File: config.mk
export PLATFORM = asap7
export DESIGN_NAME = dmem_ctrl_flat
export DESIGN_NICKNAME = d
export VERILOG_FILES = /design/src/rtl/dmem_ctrl_pkg.sv /design/src/rtl/dmem_ctrl_if.sv /design/src/rtl/dmem_ctrl_align.sv /design/src/rtl/dmem_ctrl.sv /design/src/flat_wrapper.sv
export SDC_FILE = /design/constraint.sdc
export NUM_CORES = 1
export LEC_CHECK = 0
export BUFFER_PORTS_ARGS = -buffer_cell BUFx4_ASAP7_75t_R
export CORE_MARGIN = 2
export CORE_UTILIZATION = 43
export CORNER = BC
export DETAILED_ROUTE_END_ITERATION = 8
export PLACE_DENSITY = 0.77
export SYNTH_ARGS = -nofsm -noshare
export SYNTH_HDL_FRONTEND = slang
export SYNTH_SLANG_ARGS = --single-unit
File: constraint.sdc
# times in ps, capacitances in fF
create_clock -name clk -period 320 [get_ports clk]
set_input_delay 64 -clock clk [delete_from_list [all_inputs] [get_ports clk]]
set_output_delay 64 -clock clk [all_outputs]
set_load 5 [all_outputs]
File: src/rtl/dmem_ctrl_pkg.sv
// Shared definitions for the data-memory controller: FSM states, access-size
// encodings (shared with the load unit's extension select) and alignment rule.
package dmem_ctrl_pkg;

   typedef enum logic [1:0] {
      ST_IDLE = 2'b00,
      ST_REQ  = 2'b01,
      ST_WAIT = 2'b10,
      ST_DONE = 2'b11
   } state_t;

   localparam logic [1:0] SZ_WORD = 2'b00;
   localparam logic [1:0] SZ_HALF = 2'b01;
   localparam logic [1:0] SZ_BYTE = 2'b10;
   localparam logic [1:0] SZ_RSVD = 2'b11;

   function automatic logic is_misaligned(input logic [1:0] size, input logic [1:0] addr_lo);
      logic bad;
      case (size)
         SZ_WORD: bad = (addr_lo != 2'b00);
         SZ_HALF: bad = addr_lo[0];
         SZ_BYTE: bad = 1'b0;
         default: bad = 1'b1;
      endcase
      return bad;
   endfunction

endpackage

File: src/rtl/dmem_ctrl_if.sv
// Word-wide data-memory bus between the controller (master) and memory (slave).
interface dmem_ctrl_if #(
   parameter int AW = 32
) ();
   // mem_req is held with stable we/addr/be/wdata until the cycle mem_gnt is seen
   // high; one mem_rvalid (read data or write ack) follows, possibly in the grant cycle.
   logic          mem_req;
   logic          mem_we;
   logic [AW-1:0] mem_addr;
   logic [3:0]    mem_be;
   logic [31:0]   mem_wdata;
   logic          mem_gnt;
   logic          mem_rvalid;
   logic [31:0]   mem_rdata;

   modport master (
      output mem_req, mem_we, mem_addr, mem_be, mem_wdata,
      input  mem_gnt, mem_rvalid, mem_rdata
   );

   modport slave (
      input  mem_req, mem_we, mem_addr, mem_be, mem_wdata,
      output mem_gnt, mem_rvalid, mem_rdata
   );
endinterface

File: src/rtl/dmem_ctrl_align.sv
// Byte-lane steering: store data/byte enables onto the word bus and load data
// back to a right-justified, zero-filled value.
module dmem_align
   import dmem_ctrl_pkg::*;
(
   input  logic [1:0]  size,
   input  logic [1:0]  addr_lo,
   input  logic [31:0] wdata,
   input  logic [31:0] rdata,
   output logic [3:0]  be,
   output logic [31:0] wdata_lane,
   output logic [31:0] rdata_out
);
   logic [4:0]  shamt;
   logic [31:0] rshift;

   assign shamt  = {addr_lo, 3'b000};
   assign rshift = rdata >> shamt;

   always_comb begin
      be         = 4'b0000;
      wdata_lane = wdata;
      rdata_out  = rdata;
      case (size)
         SZ_WORD: be = 4'b1111;
         SZ_HALF: begin
            be         = 4'b0011 << addr_lo;
            wdata_lane = wdata << shamt;
            rdata_out  = {16'h0000, rshift[15:0]};
         end
         SZ_BYTE: begin
            be         = 4'b0001 << addr_lo;
            wdata_lane = wdata << shamt;
            rdata_out  = {24'h000000, rshift[7:0]};
         end
         default: ;
      endcase
   end
endmodule

File: src/rtl/dmem_ctrl.sv
// Load/store bus controller: one aligned access per request, request/grant/response
// with a cycle budget, pipeline stall while outstanding.
module dmem_ctrl
   import dmem_ctrl_pkg::*;
#(
   parameter int TIMEOUT = 64,
   parameter int AW      = 32
) (
   input  logic          clk,
   input  logic          rst,
   input  logic          req_valid,
   input  logic          req_we,
   input  logic [1:0]    req_size,
   input  logic [AW-1:0] req_addr,
   input  logic [31:0]   req_wdata,
   output logic [31:0]   rd_data,
   output logic          done,
   output logic          err,
   output logic          stall,
   output state_t        dbg_state,
   dmem_ctrl_if.master   bus
);
   localparam int CW = $clog2(TIMEOUT + 1);

   state_t        state, state_next;
   logic [CW-1:0] tmo_cnt;
   logic [1:0]    size_q, addr_lo_q;
   logic          we_q;
   logic          misaligned, accept, capture, expired;
   logic [1:0]    al_size, al_addr_lo;
   logic [3:0]    al_be;
   logic [31:0]   al_wdata, al_rdata;

   assign misaligned = is_misaligned(req_size, req_addr[1:0]);
   assign accept     = (state == ST_IDLE) && req_valid && !misaligned;
   assign capture    = ((state == ST_WAIT) && bus.mem_rvalid) ||
                       ((state == ST_REQ) && bus.mem_gnt && bus.mem_rvalid);
   assign expired    = (tmo_cnt == CW'(TIMEOUT - 1));

   assign stall     = accept || (state == ST_REQ) || (state == ST_WAIT);
   assign done      = (state == ST_DONE);
   assign dbg_state = state;

   // Steer from the live request while idle, from the latched access otherwise.
   assign al_size    = (state == ST_IDLE) ? req_size : size_q;
   assign al_addr_lo = (state == ST_IDLE) ? req_addr[1:0] : addr_lo_q;

   dmem_align u_align (
      .size       (al_size),
      .addr_lo    (al_addr_lo),
      .wdata      (req_wdata),
      .rdata      (bus.mem_rdata),
      .be         (al_be),
      .wdata_lane (al_wdata),
      .rdata_out  (al_rdata)
   );

   always_comb begin
      state_next = state;
      case (state)
         ST_IDLE: if (accept) state_next = ST_REQ;
         ST_REQ: begin
            if (capture)          state_next = ST_DONE;
            else if (expired)     state_next = ST_IDLE;
            else if (bus.mem_gnt) state_next = ST_WAIT;
         end
         ST_WAIT: begin
            if (capture)      state_next = ST_DONE;
            else if (expired) state_next = ST_IDLE;
         end
         default: state_next = ST_IDLE;
      endcase
   end

   always_ff @(posedge clk) begin
      if (rst) begin
         state         <= ST_IDLE;
         tmo_cnt       <= '0;
         size_q        <= SZ_WORD;
         addr_lo_q     <= 2'b00;
         we_q          <= 1'b0;
         rd_data       <= '0;
         err           <= 1'b0;
         bus.mem_req   <= 1'b0;
         bus.mem_we    <= 1'b0;
         bus.mem_addr  <= '0;
         bus.mem_be    <= 4'b0000;
         bus.mem_wdata <= '0;
      end else begin
         state       <= state_next;
         bus.mem_req <= (state_next == ST_REQ);
         // Pulses for a rejected access or an aborted (timed-out) transaction.
         err <= ((state == ST_IDLE) && req_valid && misaligned) ||
                (((state == ST_REQ) || (state == ST_WAIT)) && (state_next == ST_IDLE));
         if (accept) begin
            tmo_cnt       <= '0;
            size_q        <= req_size;
            addr_lo_q     <= req_addr[1:0];
            we_q          <= req_we;
            bus.mem_we    <= req_we;
            bus.mem_addr  <= {req_addr[AW-1:2], 2'b00};
            bus.mem_be    <= al_be;
            bus.mem_wdata <= al_wdata;
         end else if ((state == ST_REQ) || (state == ST_WAIT)) begin
            tmo_cnt <= tmo_cnt + CW'(1);
         end
         if (capture && !we_q) rd_data <= al_rdata;
      end
   end
endmodule
File: src/flat_wrapper.sv
// flat-port wrapper written by rule: the top's interface ports become plain ports
module dmem_ctrl_flat import dmem_ctrl_pkg::*;
#(
   parameter int TIMEOUT = 64,
   parameter int AW      = 32
)
  (clk, rst, req_valid, req_we, req_size, req_addr, req_wdata, rd_data, done, err, stall, dbg_state, bus_mem_req, bus_mem_we, bus_mem_addr, bus_mem_be, bus_mem_wdata, bus_mem_gnt, bus_mem_rvalid, bus_mem_rdata);
  dmem_ctrl_if #(.AW(AW)) bus_i ();
  input  logic clk;
  input  logic rst;
  input  logic req_valid;
  input  logic req_we;
  input  logic [1:0] req_size;
  input  logic [AW-1:0] req_addr;
  input  logic [31:0] req_wdata;
  output logic [31:0] rd_data;
  output logic done;
  output logic err;
  output logic stall;
  output state_t dbg_state;
  output wire logic [$bits(bus_i.mem_req)-1:0] bus_mem_req;
  output wire logic [$bits(bus_i.mem_we)-1:0] bus_mem_we;
  output wire logic [$bits(bus_i.mem_addr)-1:0] bus_mem_addr;
  output wire logic [$bits(bus_i.mem_be)-1:0] bus_mem_be;
  output wire logic [$bits(bus_i.mem_wdata)-1:0] bus_mem_wdata;
  input wire logic [$bits(bus_i.mem_gnt)-1:0] bus_mem_gnt;
  input wire logic [$bits(bus_i.mem_rvalid)-1:0] bus_mem_rvalid;
  input wire logic [$bits(bus_i.mem_rdata)-1:0] bus_mem_rdata;
  assign bus_mem_req = bus_i.mem_req;
  assign bus_mem_we = bus_i.mem_we;
  assign bus_mem_addr = bus_i.mem_addr;
  assign bus_mem_be = bus_i.mem_be;
  assign bus_mem_wdata = bus_i.mem_wdata;
  assign bus_i.mem_gnt = bus_mem_gnt;
  assign bus_i.mem_rvalid = bus_mem_rvalid;
  assign bus_i.mem_rdata = bus_mem_rdata;
  dmem_ctrl #(.TIMEOUT(TIMEOUT), .AW(AW)) u_core (.clk(clk), .rst(rst), .req_valid(req_valid), .req_we(req_we), .req_size(req_size), .req_addr(req_addr), .req_wdata(req_wdata), .rd_data(rd_data), .done(done), .err(err), .stall(stall), .dbg_state(dbg_state), .bus(bus_i));
endmodule
==> metrics.txt, run 1 <==
# TYPE chip_impl_metric gauge
chip_impl_info{name="outcome",value="complete, no violations"} 1
chip_impl_metric{name="die-area",unit="um2"} 348
chip_impl_info{name="synth_flop_cell",value="DFFHQNx1_ASAP7_75t_R"} 1
chip_impl_metric{name="ys_types",unit=""} 36
chip_impl_metric{name="area.growth.synth_to_final",unit="%"} 29.8
chip_impl_metric{name="dp_hpwl",unit="um"} 1990
chip_impl_info{name="setup.worst_path.class",value="flop to output pin"} 1
chip_impl_metric{name="power_density_normalized_to_cell_area",unit="nW/um2"} 16600
chip_impl_metric{name="netlist_area",unit="um2"} 92.5
chip_impl_metric{name="detail_route.wl_per_cell",unit="um"} 2.51
chip_impl_info{name="min-delay-start",value="req_wdata[0]"} 1
chip_impl_metric{name="detail_route.first_pass.iterations",unit=""} 4
chip_impl_metric{name="horiz_die_dim",unit="um"} 18.7
chip_impl_metric{name="clock_path_buffers",unit=""} 2
chip_impl_metric{name="grt_first_pass_wirelength",unit="um"} 3860
chip_impl_info{name="critical_path.cell_chain",value="AND2x4 > NAND2x2 > AO21x1 > NAND2x1 > BUFx4"} 1
chip_impl_metric{name="cts.reportedPaths.clkPinSlew",unit="ps"} 13
chip_impl_metric{name="critical_path.max_fanout",unit=""} 17
chip_impl_metric{name="clock_skew",unit="ps"} 3.24
chip_impl_metric{name="post-route-drc-count",unit=""} 0
chip_impl_metric{name="dp_cells",unit=""} 1011
chip_impl_metric{name="clkLatencyLatePin",unit="ps"} 61
chip_impl_metric{name="drt-total-wl",unit="um"} 2610
chip_impl_info{name="ys_top_cells_by_area",value="DFFHQNx1_ASAP7_75t_R (36%), OA21x2_ASAP7_75t_R (13%), OA211x2_ASAP7_75t_R (6.8%), INVx1_ASAP7_75t_R (5.3%), AND3x1_ASAP7_75t_R (5.3%)"} 1
chip_impl_metric{name="min_delay_path_depth",unit=""} 2
chip_impl_metric{name="synth.yosys.warnings",unit=""} 1
chip_impl_metric{name="dieHeight",unit="um"} 18.7
chip_impl_metric{name="grt_overflow",unit=""} 0
chip_impl_metric{name="power.static_leakage",unit="uW"} 0.0827
chip_impl_info{name="main_combinational_cell_family_by_area_after_synthesis",value="compound AO/OA/AOI/OAI gates"} 1
chip_impl_metric{name="gp_congestion",unit=""} 0.563
chip_impl_metric{name="cp.required",unit="ps"} 256
chip_impl_metric{name="post_synth.cell_area_avg",unit="um2"} 0.125
chip_impl_metric{name="num_io_pins",unit=""} 211
chip_impl_metric{name="synth_seq_area_share",unit=""} 0.360
chip_impl_info{name="yosys.area.top_type",value="DFFHQNx1_ASAP7_75t_R"} 1
chip_impl_info{name="cts-root-buf",value="BUFx4_ASAP7_75t_R"} 1
chip_impl_metric{name="synth.top_cell.area_share",unit=""} 0.360
chip_impl_metric{name="cts_hold_buf",unit=""} 0
chip_impl_info{name="clock_tree_from_tritoncts",value="done"} 1
chip_impl_metric{name="layout-drive-gt1-share",unit=""} 0.554
chip_impl_metric{name="worst-r2r-cell-count",unit=""} 6
chip_impl_metric{name="max-cap-violations",unit=""} 0
chip_impl_metric{name="detail_route.vias_per_cell",unit=""} 7.34
chip_impl_info{name="setup_repair_after_global_routing_missed_its_margin",value="no"} 1
chip_impl_metric{name="initial_core_util",unit=""} 0.443
chip_impl_metric{name="worstMarginPinSlew",unit="ps"} 91.6
chip_impl_metric{name="num_rows",unit=""} 53
chip_impl_metric{name="largest_net_degree_at_the_start_of_global_routing",unit=""} 66
chip_impl_metric{name="final_period_minus_worst_setup_slack",unit="ps"} 304
chip_impl_metric{name="postSynth.asyncResetShare",unit=""} 0
chip_impl_metric{name="tritoncts.num_buffers",unit=""} 17
chip_impl_metric{name="antennaDiodeCount",unit=""} 0
chip_impl_metric{name="ctsHtreeMaxLevel",unit=""} 4
chip_impl_metric{name="postSynthCellCount",unit=""} 739
chip_impl_metric{name="post_route_ant_nets",unit=""} 0
chip_impl_metric{name="clock_sink_count",unit=""} 114
chip_impl_metric{name="number_of_drc_markers_in_iteration_0",unit=""} 171
chip_impl_metric{name="grt_pass1_vias",unit=""} 6971
chip_impl_metric{name="synth-simple-area-share",unit=""} 0.183
chip_impl_metric{name="max_stage_delay",unit="ps"} 65
chip_impl_metric{name="finish.cell_count_without_fillers",unit=""} 1043
chip_impl_metric{name="synth-adder-area-share",unit=""} 0
chip_impl_metric{name="setup_violations",unit=""} 0
chip_impl_metric{name="cts-resized-gates",unit=""} 0
chip_impl_metric{name="hold_violations",unit=""} 0
chip_impl_metric{name="synth-seq-cells",unit=""} 114
chip_impl_info{name="crit_path_start_kind",value="flop"} 1
chip_impl_info{name="hp-class",value="input port to flop"} 1
chip_impl_metric{name="cts_setup_buffers",unit=""} 0
chip_impl_metric{name="synth-compound-area-share",unit=""} 0.345
chip_impl_metric{name="slew_headroom",unit=""} 0.714
chip_impl_metric{name="maxClockFrequency",unit="GHz"} 3.29
chip_impl_metric{name="finish.net_count",unit=""} 1028
chip_impl_info{name="synth_top_cells_by_count",value="OA21x2_ASAP7_75t_R (119), DFFHQNx1_ASAP7_75t_R (114), INVx1_ASAP7_75t_R (113)"} 1
chip_impl_metric{name="placeableCoreArea",unit="um2"} 209
chip_impl_info{name="cp-end-kind",value="output pin"} 1
chip_impl_metric{name="slew_viol_final",unit=""} 0
chip_impl_metric{name="grt_use_total",unit=""} 0.0878
chip_impl_metric{name="place.port_buffers",unit=""} 208
chip_impl_metric{name="via_count",unit=""} 7660
chip_impl_info{name="timing.critical_path.slowest_stage_cell",value="DFFHQNx1_ASAP7_75t_R"} 1
chip_impl_metric{name="setup_total_negative_slack",unit="ps"} 0
chip_impl_info{name="worstSetupStartpoint",value="u_core.dbg_state[1]$_SDFF_PP0_"} 1
chip_impl_metric{name="synth_xor_area_frac",unit=""} 0.0106
chip_impl_info{name="reg2reg_from",value="u_core.dbg_state[0]$_SDFF_PP0_"} 1
chip_impl_info{name="synth.most_common_cell",value="OA21x2_ASAP7_75t_R"} 1
chip_impl_metric{name="worst_ep_arrival_time",unit="ps"} 240
chip_impl_metric{name="ir_drop",unit="mV"} 5.20
chip_impl_metric{name="fin_crit_sh",unit=""} 0.951
==> sequential cells by signal, indices dropped and copies added, names as in the netlist <==
signal                count
u_core.bus.mem_wdata     32
u_core.rd_data           32
u_core.bus.mem_addr      30
u_core.tmo_cnt            7
u_core.bus.mem_be         4
u_core.addr_lo_q          2
u_core.dbg_state          2
u_core.size_q             2
u_core.bus.mem_req        1
u_core.err                1
u_core.we_q               1
==> layout make-up <==
type | instances | area (um2)
fillers | 1079 | 88.6
clock inverters | 12 | 2.36
multi-input cells | 458 | 49.8
clock buffers | 20 | 4.27
tie cells | 2 | 0.0875
flip-flops and latches | 114 | 33.2
inverters | 113 | 4.96
repair buffers | 218 | 22.2
well taps | 106 | 3.09
==> layer usage <==
layer / part of all wire / track usage / routed length, um
M3: 0.42 / 0.155 / 1100
M2: 0.36 / 0.186 / 950
M4: 0.12 / 0.0436 / 313
M5: 0.096 / 0.0513 / 251
M6: 0 / 0 / 0
M7: 0 / 0 / 0
==> critical path, delay by kind of cell (launching register included) <==
family | cells | cell delay (ps)
simple gates | 3 | 60
flops | 1 | 65
compound gates | 1 | 23
buf+inv | 1 | 24
==> where the power goes <==
group	internal, uW	total [uW]	switching, uW
clock network	410	700	290
logic	303	649	347
registers	617	640	22.9
total	1330	1990	659
==> kinds of logic (layout without fill, tap and decap cells) <==
logic type,Yosys count,in the layout
compound gates,268,268
simple gates,184,184
buf+inv,166,363
flops,114,114
xor+xnor,6,6
other cells,1,2
==> layout by cell type (no fill, tap or decap), types with 3 or more instances in the layout <==
cell type	instances
OA31x2_ASAP7_75t_R	15
AO21x1_ASAP7_75t_R	24
OAI21x1_ASAP7_75t_R	7
BUFx10_ASAP7_75t_R	16
BUFx3_ASAP7_75t_R	8
OR2x2_ASAP7_75t_R	37
CKINVDCx5p33_ASAP7_75t_R	3
AND2x2_ASAP7_75t_R	29
OR4x1_ASAP7_75t_R	4
AOI22x1_ASAP7_75t_R	3
AND3x1_ASAP7_75t_R	56
NAND2x2_ASAP7_75t_R	4
OA211x2_ASAP7_75t_R	54
DFFHQNx1_ASAP7_75t_R	114
OR3x1_ASAP7_75t_R	22
NAND2x1_ASAP7_75t_R	21
XNOR2x2_ASAP7_75t_R	5
BUFx4_ASAP7_75t_R	209
OA21x2_ASAP7_75t_R	119
AO221x1_ASAP7_75t_R	13
INVx6_ASAP7_75t_R	3
INVx1_ASAP7_75t_R	112
AND4x1_ASAP7_75t_R	3
AOI221x1_ASAP7_75t_R	10
AO32x1_ASAP7_75t_R	16
==> path summary, 6_finish.rpt <==
| kind | endpoint | slack (ps) |
|---|---|---|
| worst max-delay path | stall | 16 |
| worst min register to register | u_core.bus.mem_be[2]$_SDFFE_PP0P_ | 41 |
| worst min-delay path | u_core.bus.mem_wdata[0]$_SDFFE_PP0P_ | 21 |
| worst max register to register | u_core.bus.mem_wdata[1]$_SDFFE_PP0P_ | 64 |
==> through the flow <==
| stage | setup WS (ps) | hold WS, ps | util | total power [uW] | cell area, um2 |
|---|---|---|---|---|---|
| after floorplan | 66.3 | 39.1 | - | 1150 | 92.5 |
| after global placement | 60.5 | 40.9 | 0.543 | 1300 | 113 |
| after detailed placement | 55.4 | 41.4 | 0.543 | 1300 | 113 |
| after CTS | 16.8 | 19.8 | 0.575 | 1990 | 120 |
| after global routing | 7.53 | 18.4 | 0.575 | 2040 | 120 |
| final | 15.8 | 21.4 | 0.575 | 1990 | 120 |
Note: power is estimated with default switching activity, not from simulation.
==> inputs of run 2 (changes only) <==
- ABC_AREA: not set -> 1
==> run 2 against run 1 <==
  * Non-clock buffer count rose by 7
  * Combinational power rose by 7.9%
  * Register-to-register slack got worse by 16 ps
  * Worst hold slack got worse by 1.5 ps
  * Via count fell by 3.3%
  * Cell count rose by 7.2%
  * Wire length fell by 6.7%
  * Critical endpoint unchanged
  * Largest cell class unchanged
  * Largest power group unchanged
==> metrics.txt, run 2 <==
# TYPE chip_impl_metric gauge
chip_impl_metric{name="ctsHtreeMaxLevel",unit=""} 4
chip_impl_metric{name="synth.top_cell.area_share",unit=""} 0.349
chip_impl_metric{name="ir_drop",unit="mV"} 5.60
chip_impl_info{name="reg2reg_from",value="u_core.dbg_state[0]$_SDFF_PP0_"} 1
chip_impl_metric{name="largest_net_degree_at_the_start_of_global_routing",unit=""} 55
chip_impl_metric{name="ys_types",unit=""} 32
chip_impl_metric{name="synth_seq_area_share",unit=""} 0.349
chip_impl_metric{name="horiz_die_dim",unit="um"} 18.9
chip_impl_metric{name="placeableCoreArea",unit="um2"} 216
chip_impl_metric{name="p_comb_frac",unit=""} 0.320
chip_impl_metric{name="filler_cell_count",unit=""} 1178
chip_impl_metric{name="post_route_ant_nets",unit=""} 0
chip_impl_metric{name="detail_route.vias_per_cell",unit=""} 6.63
chip_impl_metric{name="power.static_leakage",unit="uW"} 0.0775
chip_impl_metric{name="post_synth.cell_area_avg",unit="um2"} 0.118
chip_impl_metric{name="grt_overflow",unit=""} 0
chip_impl_metric{name="via_count",unit=""} 7407
chip_impl_metric{name="antennaDiodeCount",unit=""} 0
chip_impl_metric{name="detail_route.first_pass.iterations",unit=""} 4
chip_impl_metric{name="critical_path.max_fanout",unit=""} 11
chip_impl_metric{name="cts_hold_buf",unit=""} 0
chip_impl_metric{name="postSynthCellCount",unit=""} 809
chip_impl_info{name="crit_path_start_kind",value="flop"} 1
chip_impl_metric{name="cts_setup_buffers",unit=""} 0
chip_impl_metric{name="setup_violations",unit=""} 0
chip_impl_metric{name="final.hold.worst_slack",unit="ps"} 19.9
chip_impl_metric{name="synth-seq-cells",unit=""} 114
chip_impl_info{name="min-delay-start",value="req_addr[28]"} 1
chip_impl_metric{name="finish.net_count",unit=""} 1103
chip_impl_metric{name="power.switching",unit="uW"} 675
chip_impl_info{name="cts-root-buf",value="BUFx4_ASAP7_75t_R"} 1
chip_impl_metric{name="fin_crit_sh",unit=""} 0.927
chip_impl_metric{name="slew_headroom",unit=""} 0.575
chip_impl_metric{name="p_int",unit="uW"} 1510
chip_impl_metric{name="place.port_buffers",unit=""} 208
chip_impl_metric{name="dieHeight",unit="um"} 18.9
chip_impl_metric{name="num_rows",unit=""} 54
chip_impl_metric{name="multiInputGateArea",unit="um2"} 49.8
chip_impl_metric{name="worst_ep_arrival_time",unit="ps"} 232
chip_impl_metric{name="final.setup.worst_slack",unit="ps"} 23.5
chip_impl_metric{name="setup.reg_to_reg.worst_slack",unit="ps"} 49
chip_impl_metric{name="grt_first_pass_wirelength",unit="um"} 3750
chip_impl_metric{name="cts-resized-gates",unit=""} 0
chip_impl_info{name="reg.largest.list",value="u_core.bus.mem_wdata: 32 flops, u_core.rd_data: 32 flops, u_core.bus.mem_addr: 30 flops"} 1
chip_impl_metric{name="cp.required",unit="ps"} 256
chip_impl_info{name="clock_tree_from_tritoncts",value="done"} 1
chip_impl_info{name="final_common_cell",value="BUFx4_ASAP7_75t_R"} 1
chip_impl_metric{name="number_of_drc_markers_in_iteration_0",unit=""} 91
chip_impl_info{name="crit-reg2reg-capture",value="u_core.rd_data[4]$_SDFFE_PP0P_"} 1
chip_impl_metric{name="dp_hpwl",unit="um"} 1920
chip_impl_info{name="hold_end",value="u_core.bus.mem_addr[28]$_SDFFE_PP0P_"} 1
chip_impl_info{name="hp-class",value="input port to flop"} 1
chip_impl_info{name="yosys.area.top_type",value="DFFHQNx1_ASAP7_75t_R"} 1
chip_impl_metric{name="clock_sink_count",unit=""} 114
chip_impl_metric{name="max-cap-violations",unit=""} 0
chip_impl_metric{name="power_density_normalized_to_cell_area",unit="nW/um2"} 17800
chip_impl_metric{name="tritoncts.num_buffers",unit=""} 17
chip_impl_metric{name="final_period_minus_worst_setup_slack",unit="ps"} 296
chip_impl_metric{name="worst-r2r-cell-count",unit=""} 7
chip_impl_metric{name="layout-drive-gt1-share",unit=""} 0.344
chip_impl_info{name="most-common-layout-cells",value="BUFx4_ASAP7_75t_R (209), INVx1_ASAP7_75t_R (152), DFFHQNx1_ASAP7_75t_R (113)"} 1
chip_impl_metric{name="placedInstanceArea",unit="um2"} 116
chip_impl_metric{name="detail_route.wl_per_cell",unit="um"} 2.18
chip_impl_metric{name="post-route-drc-count",unit=""} 0
chip_impl_metric{name="cts.reportedPaths.clkPinSlew",unit="ps"} 12
chip_impl_metric{name="num_io_pins",unit=""} 211
chip_impl_metric{name="area.growth.synth_to_final",unit="%"} 28.7
chip_impl_metric{name="hold_violations",unit=""} 0
chip_impl_metric{name="drt-total-wl",unit="um"} 2440
chip_impl_metric{name="seqCellArea",unit="um2"} 33.3
chip_impl_metric{name="synth.yosys.warnings",unit=""} 1
chip_impl_metric{name="setup_total_negative_slack",unit="ps"} 0
chip_impl_info{name="synth_flop_cell",value="DFFHQNx1_ASAP7_75t_R"} 1
chip_impl_metric{name="clkPwrFrac",unit=""} 0.387
chip_impl_info{name="synth_top_cells_by_count",value="INVx1_ASAP7_75t_R (152), DFFHQNx1_ASAP7_75t_R (114), AOI21x1_ASAP7_75t_R (85)"} 1
chip_impl_metric{name="initial_core_util",unit=""} 0.442
chip_impl_metric{name="final_area",unit="um2"} 123
chip_impl_metric{name="clock_path_buffers",unit=""} 2
chip_impl_info{name="setup.worst_path.class",value="flop to output pin"} 1
chip_impl_metric{name="sequentialPowerShare",unit=""} 0.293
chip_impl_info{name="setup_repair_after_global_routing_missed_its_margin",value="no"} 1
chip_impl_metric{name="postSynth.asyncResetShare",unit=""} 0
chip_impl_info{name="ys_top_cells_by_area",value="DFFHQNx1_ASAP7_75t_R (35%), AOI21x1_ASAP7_75t_R (10%), INVx1_ASAP7_75t_R (7.0%), NAND2x1_ASAP7_75t_R (7.0%), AO21x1_ASAP7_75t_R (6.7%)"} 1
chip_impl_metric{name="maxClockFrequency",unit="GHz"} 3.37
chip_impl_metric{name="pre_cts_slack",unit="ps"} 49.4
chip_impl_metric{name="clkLatencyLatePin",unit="ps"} 61
chip_impl_metric{name="netlist_area",unit="um2"} 95.4
chip_impl_metric{name="die-area",unit="um2"} 357
chip_impl_info{name="synth.most_common_cell",value="INVx1_ASAP7_75t_R"} 1
chip_impl_metric{name="min_delay_path_depth",unit=""} 2
chip_impl_metric{name="sw_frac_of_total",unit=""} 0.309
chip_impl_metric{name="slew_viol_final",unit=""} 0
chip_impl_metric{name="clock_skew",unit="ps"} 3.60
chip_impl_metric{name="grt_use_total",unit=""} 0.0816
chip_impl_info{name="cp-end-kind",value="output pin"} 1
chip_impl_metric{name="gp_congestion",unit=""} 0.550
chip_impl_info{name="outcome",value="complete, no violations"} 1
chip_impl_metric{name="grt_pass1_vias",unit=""} 6916
chip_impl_metric{name="worstMarginPinSlew",unit="ps"} 136
[run 2: worst max-delay path by stage]
stage	cells past startpoint	end	start	slack [ps]
6_report	6	stall	u_core.dbg_state[0]$_SDFF_PP0_	24
5_1_grt	6	stall	u_core.dbg_state[0]$_SDFF_PP0_	11
4_1_cts	6	stall	u_core.dbg_state[0]$_SDFF_PP0_	6
3_5_place_dp	8	u_core.bus.mem_wdata[28]$_SDFFE_PP0P_	u_core.dbg_state[0]$_SDFF_PP0_	49
3_3_place_gp	8	u_core.bus.mem_wdata[28]$_SDFFE_PP0P_	u_core.dbg_state[0]$_SDFF_PP0_	52
2_1_floorplan	8	stall	u_core.dbg_state[0]$_SDFF_PP0_	92
[run 2: stage by stage]
stage,utilization,total power (uW),std cells
floorplan,-,1210,810
global placement,0.537,1350,1088
detailed placement,0.537,1360,1088
CTS,0.569,2200,1118
global route,0.569,2240,1118
finish,0.569,2190,1118
[run 2: power groups by stage]
stage	sequential (uW)	clock, uW	combinational (uW)
floorplan	652	0	556
global placement	657	0	697
detailed placement	657	0	701
CTS	642	852	702
global route	644	871	729
finish	642	846	700
[run 2: final cells by class]
cell class / count / area share
tie cells: 2 / 0.000713
inverters: 154 / 0.0556
flip-flops and latches: 114 / 0.271
clock buffers: 29 / 0.0553
repair buffers: 225 / 0.186
clock inverters: 1 / 0.000594
multi-input cells: 485 / 0.406
well taps: 108 / 0.0257
[run 2: cells by family after synthesis]
kind of cell	after synthesis	share of synthesized area
DFF	114	0.349
AOI/OAI and AO/OA	291	0.331
and+or+nand+nor	193	0.189
xor gates and xnor gates	1	0.00168
buffers and inverters	209	0.129
other	1	0.000459
[run 2: critical path, stage by stage, from the launching register on]
cell                  delay [ps]
DFFHQNx2_ASAP7_75t_R          63
AND3x1_ASAP7_75t_R            29
INVx1_ASAP7_75t_R              8
NOR2x1_ASAP7_75t_R            22
INVx1_ASAP7_75t_R             15
NAND2x1_ASAP7_75t_R            9
BUFx4_ASAP7_75t_R             23
[run 2: metal layers]
metal | routed length [um] | track usage
M2 | 868 | 0.168
M3 | 1040 | 0.144
M4 | 366 | 0.0533
M5 | 167 | 0.0395
M6 | 0 | 0
M7 | 0 | 0
==> inputs of run 3 (changes only) <==
- BUFFER_PORTS_ARGS: -buffer_cell BUFx4_ASAP7_75t_R -> -buffer_cell BUFx3_ASAP7_75t_R
- CTS_CLUSTER_DIAMETER: not set -> 40
==> run 3 against run 2 <==
  * Final area decreased by 3.7%
  * Via count about the same
  * Non-clock buffer count decreased by 1
  * Clock skew decreased by 0.74 ps
  * Count of clock-buffer cells in the layout decreased by 1
  * Die area unchanged
  * Register-to-register slack improved by 2 ps
  * Cell count decreased by 0.18%
  * Fmax increased by 0.39%
  * Sequential share of layout area increased by 1.1 points
  * Critical path type unchanged
  * Largest cell class unchanged
  * Sequential cell count unchanged
  * Worst setup slack improved by 1.1 ps
==> metrics.txt, run 3 (same netlist as run 2, synthesis figures left out) <==
# TYPE chip_impl_metric gauge
chip_impl_info{name="cp-end-kind",value="output pin"} 1
chip_impl_metric{name="die-area",unit="um2"} 357
chip_impl_info{name="min-delay-start",value="req_addr[17]"} 1
chip_impl_metric{name="initial_core_util",unit=""} 0.442
chip_impl_metric{name="drt-total-wl",unit="um"} 2450
chip_impl_metric{name="slew_headroom",unit=""} 0.633
chip_impl_metric{name="place.port_buffers",unit=""} 208
chip_impl_metric{name="area.growth.synth_to_final",unit="%"} 24.0
chip_impl_metric{name="finish.cell_count_without_fillers",unit=""} 1116
chip_impl_metric{name="num_io_pins",unit=""} 211
chip_impl_metric{name="final_core_utilization",unit=""} 0.548
chip_impl_info{name="setup.worst_path.class",value="flop to output pin"} 1
chip_impl_metric{name="clock_path_buffers",unit=""} 2
chip_impl_metric{name="horiz_die_dim",unit="um"} 18.9
chip_impl_metric{name="worst_ep_arrival_time",unit="ps"} 231
chip_impl_metric{name="cts-resized-gates",unit=""} 0
chip_impl_info{name="timing.critical_path.slowest_stage_cell",value="DFFHQNx2_ASAP7_75t_R"} 1
chip_impl_metric{name="finalPower",unit="uW"} 2000
chip_impl_metric{name="wl_m4",unit="um"} 363
chip_impl_metric{name="finish.net_count",unit=""} 1102
chip_impl_metric{name="p_comb_frac",unit=""} 0.343
chip_impl_metric{name="grt_overflow",unit=""} 0
chip_impl_metric{name="setup_violations",unit=""} 0
chip_impl_metric{name="detail_route.wirelength.m2",unit="um"} 877
chip_impl_info{name="setup_repair_after_global_routing_missed_its_margin",value="no"} 1
chip_impl_metric{name="setup_total_negative_slack",unit="ps"} 0
chip_impl_metric{name="antennaDiodeCount",unit=""} 0
chip_impl_metric{name="cts_setup_buffers",unit=""} 0
chip_impl_metric{name="power.switching",unit="uW"} 663
chip_impl_metric{name="grt_first_pass_wirelength",unit="um"} 3770
chip_impl_metric{name="maxClockFrequency",unit="GHz"} 3.39
chip_impl_metric{name="m3_length",unit="um"} 1070
chip_impl_metric{name="fin_crit_sh",unit=""} 0.923
chip_impl_metric{name="post-route-drc-count",unit=""} 0
chip_impl_metric{name="cp.buffers_inverters",unit=""} 3
chip_impl_metric{name="clkLatencyLatePin",unit="ps"} 61
chip_impl_metric{name="clkPwrFrac",unit=""} 0.334
chip_impl_info{name="reg.largest.list",value="u_core.bus.mem_wdata: 32 flops, u_core.rd_data: 32 flops, u_core.bus.mem_addr: 30 flops"} 1
chip_impl_metric{name="final.hold.worst_slack",unit="ps"} 13.0
chip_impl_metric{name="min_delay_path_depth",unit=""} 2
chip_impl_info{name="reg2reg_from",value="u_core.dbg_state[1]$_SDFF_PP0_"} 1
chip_impl_metric{name="detail_route.first_pass.iterations",unit=""} 4
chip_impl_metric{name="ir_drop",unit="mV"} 4.74
chip_impl_info{name="cts-root-buf",value="BUFx4_ASAP7_75t_R"} 1
chip_impl_metric{name="worstMarginPinSlew",unit="ps"} 118
chip_impl_metric{name="dieHeight",unit="um"} 18.9
chip_impl_metric{name="slew_viol_final",unit=""} 0
chip_impl_metric{name="number_of_drc_markers_in_iteration_0",unit=""} 141
chip_impl_info{name="crit_path_start_kind",value="flop"} 1
chip_impl_metric{name="detail_route.vias_per_cell",unit=""} 6.64
chip_impl_metric{name="cp.required",unit="ps"} 256
chip_impl_metric{name="final_period_minus_worst_setup_slack",unit="ps"} 295
chip_impl_metric{name="via_count",unit=""} 7411
chip_impl_metric{name="tritoncts.num_buffers",unit=""} 17
chip_impl_metric{name="detail_route.wl_per_cell",unit="um"} 2.20
chip_impl_metric{name="hold_violations",unit=""} 0
chip_impl_metric{name="max_stage_delay",unit="ps"} 65
chip_impl_metric{name="clock_skew",unit="ps"} 2.86
chip_impl_info{name="final_common_cell",value="BUFx3_ASAP7_75t_R"} 1
chip_impl_metric{name="max-cap-violations",unit=""} 0
chip_impl_metric{name="num_rows",unit=""} 54
chip_impl_metric{name="cts_hold_buf",unit=""} 0
chip_impl_metric{name="post_route_ant_nets",unit=""} 0
chip_impl_metric{name="p_int",unit="uW"} 1330
chip_impl_metric{name="critical_path.max_fanout",unit=""} 11
chip_impl_metric{name="grt_pass1_vias",unit=""} 6978
chip_impl_metric{name="power_density_normalized_to_cell_area",unit="nW/um2"} 16900
chip_impl_metric{name="layout-drive-gt1-share",unit=""} 0.343
chip_impl_info{name="crit-reg2reg-capture",value="u_core.bus.mem_wdata[25]$_SDFFE_PP0P_"} 1
chip_impl_metric{name="worst-r2r-cell-count",unit=""} 8
chip_impl_metric{name="largest_net_degree_at_the_start_of_global_routing",unit=""} 55
chip_impl_metric{name="dp_hpwl",unit="um"} 1920
chip_impl_metric{name="placeableCoreArea",unit="um2"} 216
chip_impl_metric{name="grt_use_total",unit=""} 0.0821
chip_impl_info{name="critPathMostFrequentCell",value="INVx1_ASAP7_75t_R"} 1
chip_impl_info{name="most-common-layout-cells",value="BUFx3_ASAP7_75t_R (220), INVx1_ASAP7_75t_R (152), DFFHQNx1_ASAP7_75t_R (112)"} 1
chip_impl_metric{name="sequentialPowerShare",unit=""} 0.324
chip_impl_metric{name="clock_sink_count",unit=""} 114
chip_impl_metric{name="cts.reportedPaths.clkPinSlew",unit="ps"} 11
chip_impl_metric{name="dp_cells",unit=""} 1087
chip_impl_metric{name="sw_frac_of_total",unit=""} 0.332
chip_impl_metric{name="filler_cell_count",unit=""} 1134
chip_impl_info{name="critical_path.cell_chain",value="AND3x1 > INVx1 > NOR2x1 > INVx1 > NAND2x1 > BUFx3"} 1
chip_impl_info{name="outcome",value="complete, no violations"} 1
chip_impl_info{name="timing.critical_path.max_delay_family",value="flip-flops"} 1
chip_impl_metric{name="gp_congestion",unit=""} 0.568
chip_impl_info{name="clock_tree_from_tritoncts",value="done"} 1
chip_impl_metric{name="setup.reg_to_reg.worst_slack",unit="ps"} 51
chip_impl_metric{name="ctsHtreeMaxLevel",unit=""} 4
chip_impl_info{name="hp-class",value="input port to flop"} 1
chip_impl_metric{name="power.static_leakage",unit="uW"} 0.0744
chip_impl_info{name="hold_end",value="u_core.bus.mem_addr[17]$_SDFFE_PP0P_"} 1
==> run 3: worst reg2reg max path, stage delays in order (launching register included) <==
cell	delay, ps
DFFHQNx2_ASAP7_75t_R	65
AOI21x1_ASAP7_75t_R	22
INVx1_ASAP7_75t_R	11
NAND2x1_ASAP7_75t_R	18
NAND2x2_ASAP7_75t_R	18
NAND2x2_ASAP7_75t_R	44
NAND2x2_ASAP7_75t_R	42
OA21x2_ASAP7_75t_R	31
AOI21x1_ASAP7_75t_R	9
==> run 3: per-layer routing <==
metal,vias to the layer above,track usage
M1,2988,-
M7,-,0
M2,3776,0.168
M4,135,0.0574
M6,0,0
M3,510,0.148
M5,2,0.0331
==> run 3: worst max path at each step <==
stage | depth (start not counted) | slack, ps | startpoint | endpoint
2_1_floorplan | 8 | 92 | u_core.dbg_state[0]$_SDFF_PP0_ | stall
3_3_place_gp | 8 | 42 | u_core.dbg_state[1]$_SDFF_PP0_ | u_core.bus.mem_wdata[28]$_SDFFE_PP0P_
4_1_cts | 6 | 6 | u_core.dbg_state[1]$_SDFF_PP0_ | stall
5_1_grt | 6 | 15 | u_core.dbg_state[1]$_SDFF_PP0_ | stall
6_report | 6 | 25 | u_core.dbg_state[1]$_SDFF_PP0_ | stall
3_5_place_dp | 8 | 37 | u_core.dbg_state[1]$_SDFF_PP0_ | u_core.bus.mem_wdata[28]$_SDFFE_PP0P_
==> run 3: cell type report <==
| cell class | count | area (um2) | area share |
|---|---|---|---|
| inverters | 154 | 6.82 | 0.0577 |
| well taps | 108 | 3.15 | 0.0266 |
| repair buffers | 224 | 19.8 | 0.168 |
| multi-input cells | 485 | 49.8 | 0.421 |
| tie cells | 2 | 0.0875 | 0.000740 |
| clock inverters | 1 | 0.0729 | 0.000617 |
| flip-flops and latches | 114 | 33.3 | 0.281 |
| clock buffers | 28 | 5.19 | 0.0439 |
==> run 3: per-stage QoR <==
stage	setup WS, ps	instance area, um2
finish	24.7	118
global route	14.9	118
CTS	6.36	118
detailed placement	37.1	113
global placement	41.6	113
floorplan	91.6	95.4
==> run 3: power groups by stage <==
stage               Combinational (uW)  Clock, uW  Sequential (uW)
finish                             683        666              645
detailed placement                 685          0              660
global route                       713        688              647
floorplan                          556          0              652
CTS                                687        670              645
global placement                   682          0              660
